File: config.mk
export PLATFORM = asap7
export DESIGN_NAME = shift_frame_ctrl
export DESIGN_NICKNAME = d
export VERILOG_FILES = /design/src/rtl/shift_frame_pkg.sv /design/src/rtl/shift_frame_ctrl.sv
export SDC_FILE = /design/constraint.sdc
export NUM_CORES = 1
export LEC_CHECK = 0
export BUFFER_PORTS_ARGS = -buffer_cell BUFx2_ASAP7_75t_R
export CORE_MARGIN = 1
export CORE_UTILIZATION = 56
export CORNER = BC
export CTS_BUF_LIST = BUFx2_ASAP7_75t_R BUFx4_ASAP7_75t_R BUFx8_ASAP7_75t_R
export CTS_CLUSTER_DIAMETER = 30
export CTS_CLUSTER_SIZE = 8
export DETAILED_ROUTE_END_ITERATION = 12
export PLACE_DENSITY = 0.91
export SYNTH_ARGS = -nofsm -noshare
export SYNTH_HDL_FRONTEND = slang
export SYNTH_SLANG_ARGS = --single-unit
File: constraint.sdc
# times in ps, capacitances in fF
create_clock -name cc -period 320 [get_ports cc]
set_clock_uncertainty 5 [all_clocks]
set_input_delay 16 -clock cc [delete_from_list [all_inputs] [get_ports cc]]
set_output_delay 16 -clock cc [all_outputs]
set_load 5 [all_outputs]
File: src/rtl/shift_frame_pkg.sv
// Shared types and defaults for the shift-register frame sequencer.
// Optional even-parity bit is enabled by defining SHIFT_FRAME_PARITY_EN.
package shift_frame_pkg;

  typedef enum logic [2:0] {
    IDLE  = 3'd0,
    LOAD  = 3'd1,
    SHIFT = 3'd2,
    PAR   = 3'd3,
    DONE  = 3'd4
  } frame_state_t;

  localparam int   DEF_WIDTH      = 8;
  localparam logic DEF_IDLE_LEVEL = 1'b1;

endpackage

File: src/rtl/shift_frame_ctrl.sv
// Frame sequencer: accepts a word, loads the external shift register, issues WIDTH shifts
// and frames its serial output. Define SHIFT_FRAME_PARITY_EN to append an even-parity bit.
module shift_frame_ctrl
  import shift_frame_pkg::*;
#(
  parameter int   WIDTH      = DEF_WIDTH,
  parameter logic IDLE_LEVEL = DEF_IDLE_LEVEL
) (
  input  logic             cc,
  input  logic             rr,
  input  logic             tx_valid,
  input  logic [WIDTH-1:0] tx_data,
  output logic             tx_ready,
  output logic [WIDTH-1:0] PI,
  output logic             ll,
  output logic             sh_en,
  input  logic             sr_sout,
  output logic             line_o,
  output logic             busy,
  output logic             done
);

  localparam int             CW   = $clog2(WIDTH) + 1;
  localparam logic [CW-1:0]  LAST = CW'(WIDTH - 1);

  frame_state_t     state_q, state_d;
  logic [WIDTH-1:0] data_q, data_d;
  logic [CW-1:0]    cnt_q, cnt_d;

  logic tx_ready_s, ll_s, sh_en_s, busy_s, done_s, line_s;

  // State, latched word and bit counter registers
  always_ff @(posedge cc) begin
    if (rr) begin
      state_q <= IDLE;
      data_q  <= '0;
      cnt_q   <= '0;
    end else begin
      state_q <= state_d;
      data_q  <= data_d;
      cnt_q   <= cnt_d;
    end
  end

  // Next-state and output decode
  always_comb begin
    state_d    = state_q;
    data_d     = data_q;
    cnt_d      = cnt_q;
    tx_ready_s = 1'b0;
    ll_s       = 1'b0;
    sh_en_s    = 1'b0;
    busy_s     = 1'b1;
    done_s     = 1'b0;
    line_s     = IDLE_LEVEL;
    case (state_q)
      IDLE: begin
        busy_s     = 1'b0;
        tx_ready_s = 1'b1;
        if (tx_valid) begin
          data_d  = tx_data;
          state_d = LOAD;
        end else begin
          state_d = IDLE;
        end
      end
      LOAD: begin
        ll_s    = 1'b1;
        cnt_d   = '0;
        state_d = SHIFT;
      end
      SHIFT: begin
        sh_en_s = 1'b1;
        line_s  = sr_sout;
        // Counter holds at LAST so it can never wrap inside a frame
        if (cnt_q < LAST) begin
          cnt_d = cnt_q + CW'(1);
        end else begin
          cnt_d = cnt_q;
        end
        if (cnt_q == LAST) begin
`ifdef SHIFT_FRAME_PARITY_EN
          state_d = PAR;
`else
          state_d = DONE;
`endif
        end else begin
          state_d = SHIFT;
        end
      end
`ifdef SHIFT_FRAME_PARITY_EN
      PAR: begin
        line_s  = ^data_q;
        state_d = DONE;
      end
`endif
      DONE: begin
        done_s  = 1'b1;
        state_d = IDLE;
      end
      default: begin
        busy_s  = 1'b0;
        state_d = IDLE;
      end
    endcase
  end

  // Reset forces every control output to its quiet level even mid-frame
  assign tx_ready = tx_ready_s & ~rr;
  assign ll       = ll_s & ~rr;
  assign sh_en    = sh_en_s & ~rr;
  assign busy     = busy_s & ~rr;
  assign done     = done_s & ~rr;
  assign line_o   = rr ? IDLE_LEVEL : line_s;
  assign PI       = data_q;

endmodule

==> run_results.csv, run 1 <==
group,metric,value,unit
critical_path,crit_fanout,7,
route,avgViaCountPerCell,5.54,
cts,path_clk_slew,21,ps
sta,timing.final.ws_setup,126,ps
yosys,synth.net_count,90,
floorplan,die-area,39.3,um2
pwr,ir_drop,0.00280,V
route,wl_m2,66,um
cts,ctsResizeCount,0,
cts,cts_buffers,3,
sta,min_period,194,ps
global_routing,grt_pass1_vias,836,
route,drt_iter0_drc,30,
floorplan,row_count,15,
placement,dp_hpwl,144,um
global_routing,grtUsageTotal,7.25,%
yosys,ys_warn_count,1,
route,postRouteAntennaNets,0,
critical_path,cp-end-kind,"output pin",
yosys,synth_compound_area_share,18.0,%
cts,tritoncts,"built",
route,remaining_drc_errors,0,
critical_path,r2r_cells,4,
cts,htree_levels,1,
sta,final-hold-violation-count,0,
layout,utilization,78.2,%
status,outcome,"complete, no violations",
floorplan,die_height,6.27,um
sta,finalSetupTns,0,ps
floorplan,core-area,17.1,um2
route,wl_per_cell,1.36,um
route,num_vias,792,
layout,final_common_cell,"BUFx2",
critical_path,rrSetupSlack,128,ps
global_routing,grt_overflow_total,0,
layout,drive_gt1_share,46.0,%
yosys,synth_xor_area_share,3.15,%
sta,whs,8.37,ps
layout,n_fill_cell,93,
yosys,synthCells,78,
placement,io_buffer_count,25,
critical_path,worstPathArrival,173,ps
critical_path,endpoint,"busy",
yosys,ys_ff_latch,15,
global_routing,grt_max_degree,18,
yosys,yosys.area.top_type,"DFFHQNx1",
critical_path,reg2reg_to,"PI[0]",
critical_path,cp.required,299,ps
floorplan,boundaryPins,26,
layout,layout_common_cells,"BUFx2, DFFHQNx1, INVx1, NAND2x1, OA211x2",
sta,slew_violations,0,
route,route.m4.wl,24,um
sta,slew_headroom,67.9,%
critical_path,path_class,"register to output pin",
placement,pre_cts_ws,125,ps
yosys,synth_area,10.2,um2
min_path,hp-class,"input port to register",
cts,cts.sinks,15,
min_path,whs_path_depth,3,
placement,gp_congestion,0.495,
global_routing,grt_first_pass_wirelength,333,um
layout,final_area,13.3,um2
yosys,synth_top_area_share,42.9,%
cts,cts_buffer_depth,2,
critical_path,timing.rr.start,"state_q[0]",
layout,synthToLayoutAreaGrowth,30.9,%
yosys,synth_seq_area_share,42.9,%
layout,diodes,0,
cts,insertion_delay,32,ps
route,wl,194,um
yosys,synth_comb_area_leader,"simple AND/OR/NAND/NOR gates",
yosys,yosys.area_share.simple,24.0,%
flow_run,drv_cap,0,
layout,final_nets,126,
sta,rsz0062_at_grt,"false",
cts,root_buffer,"BUFx2",
critical_path,start_kind,"register",
placement,placed_area,12.3,um2
sta,max_freq,5160,MHz
floorplan,initial_utilization,59.7,%
route,first_pass_iters,4,
critical_path,crit_path_start,"state_q[0]",
sta,tightestPinTransition,103,ps
pwr,p_leak,7.69,nW
yosys,synth_fa_ha_area_share,0,%
route,wl_m3,88,um
layout,final_cells,143,
yosys,yosysUniqueCellTypes,20,
pwr,powerDensity,12400,mW/mm2
sta,final-setup-viol-count,0,
yosys,syn_area_per_cell,0.131,um2
pwr,power.total,0.165,mW
floorplan,die_width,6.27,um
yosys,synth.area.top_cells,"DFFHQNx1, NAND2x1, OA211x2",
placement,post-place-cells,129,
sta,post-route-period-util,60.6,%
[cell type report]
class	instances	area, um2	area share [%]
Clock buffer	3	0.219	1.64
Clock inverter	1	0.0583	0.437
Inverter	14	0.656	4.92
Multi-Input combinational cell	45	4.61	34.5
Sequential cell	15	4.37	32.8
Tap cell	30	0.875	6.56
Timing Repair Buffer	35	2.55	19.1
[repair_timing]
item | 4_1_cts | 5_1_grt
setup buffers | 0 | 0
endpoints found under the hold margin | 9 | 0
hold buffers | 10 | 0
[flip-flops by register name, indices dropped and copies added, names as in the netlist]
name / cells
PI: 8
cnt_q: 4
state_q: 3
[routing by layer]
metal / share of wire [%] / vias to the layer above / global-route usage (%)
M1: - / 328 / -
M2: 34 / 395 / 13.7
M3: 45 / 54 / 13.7
M4: 12 / 15 / 3.21
M5: 7.2 / 0 / 5.41
M6: 0 / 0 / 0
M7: 0 / - / 0
[logic make-up (layout without fill, tap and decap cells)]
kind of cell	count (synthesis)	after routing
XOR/XNOR	2	2
flip-flops	15	15
AND/OR/NAND/NOR	27	27
AO/OA/AOI/OAI	16	16
buffers and inverters	18	53
[how the worst min path moves through the flow]
stage,startpoint,to
2_1_floorplan,rr,state_q[0]
4_1_cts,tx_data[4],PI[4]
6_report,tx_data[0],PI[0]
5_1_grt,tx_data[0],PI[0]
3_5_place_dp,rr,state_q[0]
3_3_place_gp,rr,state_q[0]
[cells in the mapped netlist]
| master | count |
|---|---|
| BUFx12f | 1 |
| INVx1 | 13 |
| OA211x2 | 8 |
| AOI22x1 | 2 |
| OR3x1 | 1 |
| OR5x1 | 1 |
| XOR2x2 | 2 |
| OAI22x1 | 1 |
| NAND2x1 | 12 |
| AND3x1 | 4 |
| AND4x1 | 3 |
| DFFHQNx1 | 15 |
| BUFx6f | 1 |
| AOI21x1 | 1 |
| BUFx2 | 2 |
| NOR2x1 | 3 |
| INVx4 | 1 |
| AND2x2 | 2 |
| AO21x1 | 4 |
| OR4x1 | 1 |
[worst max-delay path, cell delays in order, from the launching register on]
cell and delay (ps):
DFFHQNx1 60, XOR2x2 34, AO21x1 13, AND2x2 14
BUFx2 19
[report_power, final]
| part | leakage [nW] | internal (mW) | total (mW) | switching [mW] |
|---|---|---|---|---|
| clock network | 0.163 | 0.0137 | 0.0376 | 0.0239 |
| logic | 5.10 | 0.0208 | 0.0443 | 0.0235 |
| registers | 2.43 | 0.0774 | 0.0828 | 0.00544 |
| total | 7.69 | 0.112 | 0.165 | 0.0529 |
Power figures use the tool's default switching activity.
==> inputs of run 2 (changes only) <==
--- a/config.mk
+++ b/config.mk
@@ -7,13 +7,13 @@
 export LEC_CHECK = 0
 export BUFFER_PORTS_ARGS = -buffer_cell BUFx2_ASAP7_75t_R
 export CORE_MARGIN = 1
-export CORE_UTILIZATION = 56
+export CORE_UTILIZATION = 52
 export CORNER = BC
 export CTS_BUF_LIST = BUFx2_ASAP7_75t_R BUFx4_ASAP7_75t_R BUFx8_ASAP7_75t_R
 export CTS_CLUSTER_DIAMETER = 30
 export CTS_CLUSTER_SIZE = 8
 export DETAILED_ROUTE_END_ITERATION = 12
-export PLACE_DENSITY = 0.91
+export PLACE_DENSITY = 0.86
 export SYNTH_ARGS = -nofsm -noshare
 export SYNTH_HDL_FRONTEND = slang
 export SYNTH_SLANG_ARGS = --single-unit
==> constraint.sdc (replaced) <==
# times in ps, capacitances in fF
create_clock -name cc -period 190 [get_ports cc]
set_clock_uncertainty 5 [all_clocks]
set_input_delay 9.5 -clock cc [delete_from_list [all_inputs] [get_ports cc]]
set_output_delay 9.5 -clock cc [all_outputs]
set_load 5 [all_outputs]
==> run 2 against run 1 <==
Against the previous run:
- first-iteration DRC count decreased by 73%
- critical endpoint unchanged
- non-clock buffer count increased by 3
- global-route usage decreased by 1.2 points
- register-to-register slack got worse by 100 ps
- critical path type unchanged
==> run_results.csv, run 2 (synthesis gave the netlist of run 1 again) <==
group,metric,value,unit
layout,drive_gt1_share,47.4,%
layout,final_cells,148,
layout,final_area,13.7,um2
pwr,ir_drop,0.00545,V
critical_path,cp.required,176,ps
critical_path,r2r_cells,5,
route,postRouteAntennaNets,0,
route,wl,185,um
floorplan,die-area,41.3,um2
critical_path,crit_path_start,"state_q[0]",
global_routing,grt_first_pass_wirelength,317,um
cts,insertion_delay,31,ps
critical_path,rrSetupSlack,25,ps
route,wl_per_cell,1.25,um
placement,placed_area,12.6,um2
floorplan,row_count,16,
cts,cts_buffers,3,
global_routing,grt_overflow_total,0,
global_routing,grt_pass1_vias,820,
placement,post-place-cells,133,
critical_path,path_class,"register to output pin",
min_path,whs_path_depth,3,
sta,min_period,186,ps
route,remaining_drc_errors,0,
critical_path,crit_fanout,5,
sta,whs,2.88,ps
critical_path,start_kind,"register",
global_routing,grtUsageTotal,6.07,%
sta,max_freq,5390,MHz
placement,dp_hpwl,144,um
flow_run,drv_cap,0,
cts,path_clk_slew,19,ps
sta,tightestPinTransition,53.6,ps
sta,final-hold-violation-count,0,
cts,root_buffer,"BUFx2",
layout,seq_area,4.37,um2
sta,final-setup-viol-count,0,
layout,multi_input_area,4.61,um2
layout,synthToLayoutAreaGrowth,34.2,%
layout,largest_reg_flops,8,
pwr,p_leak,8.00,nW
critical_path,worstPathArrival,171,ps
route,drt_iter0_drc,8,
layout,final_common_cell,"BUFx2",
pwr,powerDensity,20500,mW/mm2
route,avgViaCountPerCell,5.47,
floorplan,initial_utilization,53.9,%
floorplan,core-area,18.9,um2
floorplan,die_height,6.43,um
cts,tritoncts,"built",
sta,finalSetupTns,0,ps
cts,htree_levels,1,
sta,rsz0062_at_grt,"false",
sta,slew_headroom,83.2,%
layout,layout_common_cells,"BUFx2, DFFHQNx1, INVx1, NAND2x1, OA211x2",
critical_path,timing.rr.start,"state_q[2]",
floorplan,boundaryPins,26,
min_path,min_to,"PI[2]",
placement,gp_congestion,0.461,
cts,cts.sinks,15,
route,first_pass_iters,3,
min_path,hold_start,"tx_data[2]",
status,outcome,"complete, no violations",
critical_path,reg2reg_to,"PI[4]",
route,num_vias,809,
layout,final_nets,129,
placement,io_buffer_count,25,
min_path,hp-class,"input port to register",
global_routing,grt_max_degree,18,
critical_path,cp-end-kind,"output pin",
sta,post-route-period-util,97.7,%
layout,n_fill_cell,107,
floorplan,die_width,6.43,um
cts,cts_buffer_depth,2,
layout,utilization,72.4,%
sta,slew_violations,0,
layout,diodes,0,
-- run 2: changes by cell type in the layout (fill, tap and decap cells not counted), sizes merged --
cell  delta
INV      -1
BUF      +4
-- run 2: worst max-delay path by stage --
stage / end / slack [ps] / cells past startpoint
finish: busy / 4 / 5
floorplan: PI[6] / 19 / 6
global placement: PI[6] / 27 / 5
global route: busy / 0.2 / 5
detailed placement: PI[4] / 24 / 5
CTS: busy / 3 / 5
-- run 2: critical path: stages (launching register included) --
cell and delay [ps]:
DFFHQNx1 48, BUFx3 20, XOR2x2 25, AO21x1 13, AND2x2 14, BUFx2 19
-- run 2: final cells by class --
cell class / instances / share of cell area [%]
Clock buffer: 4 / 2.13
Inverter: 14 / 4.80
Multi-Input combinational cell: 45 / 33.7
Sequential cell: 15 / 32.0
Tap cell: 32 / 6.82
Timing Repair Buffer: 38 / 20.6
-- run 2: report_power, final --
part,internal [mW],switching [mW]
registers,0.131,0.00821
clock network,0.0281,0.0366
logic,0.0366,0.0408
-- run 2: stage by stage --
step / power (mW) / worst slack, ps
after floorplan: 0.202 / 18.8
after global placement: 0.214 / 27.2
after detailed placement: 0.215 / 24.4
after CTS: 0.281 / 3.24
after global routing: 0.289 / 0.208
final: 0.281 / 4.41
-- run 2: timing repair --
item | in CTS | in global routing
endpoints found under the setup margin | 0 | 1
setup buffers | 0 | 1
gates resized for setup | 0 | 0
hold endpoints to repair | 11 | 0
hold buffers | 10 | 0
-- run 2: routing by layer --
metal,share of wire (%),track usage [%],wire length (um)
M2,36,11.1,66
M4,6.5,2.32,12
M3,49,11.7,90
M6,0,0,0
M5,8.6,4.87,16
M7,0,0,0
==> inputs of run 3 (changes only) <==
==> constraint.sdc (replaced) <==
# times in ps, capacitances in fF
create_clock -name cc -period 200 [get_ports cc]
set_clock_uncertainty 5 [all_clocks]
set_input_delay 10 -clock cc [delete_from_list [all_inputs] [get_ports cc]]
set_output_delay 10 -clock cc [all_outputs]
set_load 5 [all_outputs]
==> run 3 against run 2 <==
Against the previous run:
- sequential power decreased by 5%
- worst hold slack improved by 0.37 ps
- highest routed layer unchanged
- power decreased by 4.9%
- via count decreased by 2.6%
- critical path depth unchanged
- global-route usage about the same
- final cell count decreased by 0.68%
- sequential cell count unchanged
- worst setup slack improved by 8.6 ps
- final area decreased by 0.64%
- utilization decreased by 0.46 points
==> run_results.csv, run 3 (synthesis gave the netlist of run 1 again) <==
group,metric,value,unit
floorplan,initial_utilization,53.9,%
min_path,hp-class,"input port to register",
layout,utilization,71.9,%
critical_path,rrSetupSlack,34,ps
placement,io_buffer_count,25,
status,outcome,"complete, no violations",
floorplan,die-area,41.3,um2
critical_path,cp-end-kind,"output pin",
placement,dp_hpwl,137,um
critical_path,start_kind,"register",
cts,cts_buffers,3,
sta,slew_headroom,82.4,%
cts,cts_buffer_depth,2,
layout,drive_gt1_share,47.0,%
pwr,ir_drop,0.00565,V
global_routing,grt_first_pass_wirelength,313,um
route,drt_iter0_drc,12,
min_path,whs_path_depth,3,
sta,tightestPinTransition,56.5,ps
global_routing,grt_overflow_total,0,
layout,diodes,0,
route,postRouteAntennaNets,0,
min_path,min_to,"PI[2]",
global_routing,grt_pass1_vias,790,
sta,final-setup-viol-count,0,
route,wl_per_cell,1.25,um
min_path,hold_start,"tx_data[2]",
critical_path,reg2reg_to,"PI[3]",
critical_path,path_class,"register to output pin",
sta,finalSetupTns,0,ps
cts,cts_hold_buf,10,
pwr,p_leak,7.89,nW
cts,path_clk_slew,19,ps
placement,gp_congestion,0.458,
global_routing,grtUsageTotal,6.05,%
floorplan,die_width,6.43,um
sta,final-hold-violation-count,0,
critical_path,cp.required,185,ps
sta,timing.final.ws_setup,13.0,ps
layout,largest_reg_flops,8,
cts,cts.sinks,15,
pwr,powerDensity,19700,mW/mm2
layout,final_common_cell,"BUFx2",
route,wl,184,um
floorplan,die_height,6.43,um
cts,tritoncts,"built",
sta,max_freq,5350,MHz
pwr,power.total,0.267,mW
cts,root_buffer,"BUFx2",
sta,slew_violations,0,
floorplan,core-area,18.9,um2
critical_path,worstPathArrival,172,ps
sta,min_period,187,ps
sta,rsz0062_at_grt,"false",
cts,post-cts-setup-buffers,0,
flow_run,drv_cap,0,
cts,htree_levels,1,
global_routing,grt_max_degree,18,
route,first_pass_iters,2,
cts,insertion_delay,32,ps
layout,layout_common_cells,"BUFx2, DFFHQNx1, INVx1, NAND2x1, OA211x2",
critical_path,crit_fanout,6,
layout,synthToLayoutAreaGrowth,33.3,%
route,avgViaCountPerCell,5.36,
critical_path,timing.rr.start,"state_q[2]",
layout,final_nets,128,
route,remaining_drc_errors,0,
critical_path,r2r_cells,5,
floorplan,row_count,16,
cts,ctsResizeCount,0,
route,num_vias,788,
sta,post-route-period-util,93.5,%
placement,pre_cts_ws,33.7,ps
floorplan,boundaryPins,26,
run 3: cell type report:
type / count / area (um2)
Fill cell: 119 / 5.31
Multi-Input combinational cell: 45 / 4.61
Sequential cell: 15 / 4.37
Timing Repair Buffer: 37 / 2.73
Tap cell: 32 / 0.933
Inverter: 14 / 0.656
Clock buffer: 4 / 0.292
run 3: power breakdown:
| part | internal, mW | switching (mW) | leakage (nW) |
|---|---|---|---|
| registers | 0.124 | 0.00765 | 2.43 |
| logic | 0.0342 | 0.0386 | 5.28 |
| clock network | 0.0267 | 0.0360 | 0.174 |
| total | 0.185 | 0.0823 | 7.89 |
run 3: layer usage:
| layer | part of all wire, % | routed length (um) | GRT usage (%) | vias up |
|---|---|---|---|---|
| M4 | 5.4 | 10 | 2.22 | 19 |
| M1 | - | - | - | 332 |
| M7 | 0 | 0 | 0 | - |
| M6 | 0 | 0 | 0 | 0 |
| M3 | 48 | 88 | 10.9 | 42 |
| M5 | 9.2 | 17 | 5.07 | 0 |
| M2 | 36 | 67 | 11.8 | 395 |
run 3: worst max path at each step:
stage	cells after the start	from	slack [ps]	end
finish	5	state_q[0]	13	busy
global route	5	state_q[0]	9	busy
CTS	5	state_q[0]	13	busy
detailed placement	5	state_q[2]	34	PI[3]
global placement	5	state_q[2]	37	PI[6]
floorplan	6	state_q[0]	29	PI[6]
run 3: worst max-delay path, stage by stage (launching register included):
cell,delay (ps)
DFFHQNx1,48
BUFx3,21
XOR2x2,25
AO21x1,13
AND2x2,14
BUFx2,19
run 3: per-stage QoR:
| step | hold WS (ps) | instances | instance area [um2] |
|---|---|---|---|
| after CTS | 3.10 | 147 | 13.6 |
| after global placement | 18.6 | 133 | 12.6 |
| after floorplan | 1.33 | 78 | 10.2 |
| final | 3.25 | 147 | 13.6 |
| after global routing | 1.47 | 147 | 13.6 |
| after detailed placement | 18.8 | 133 | 12.6 |
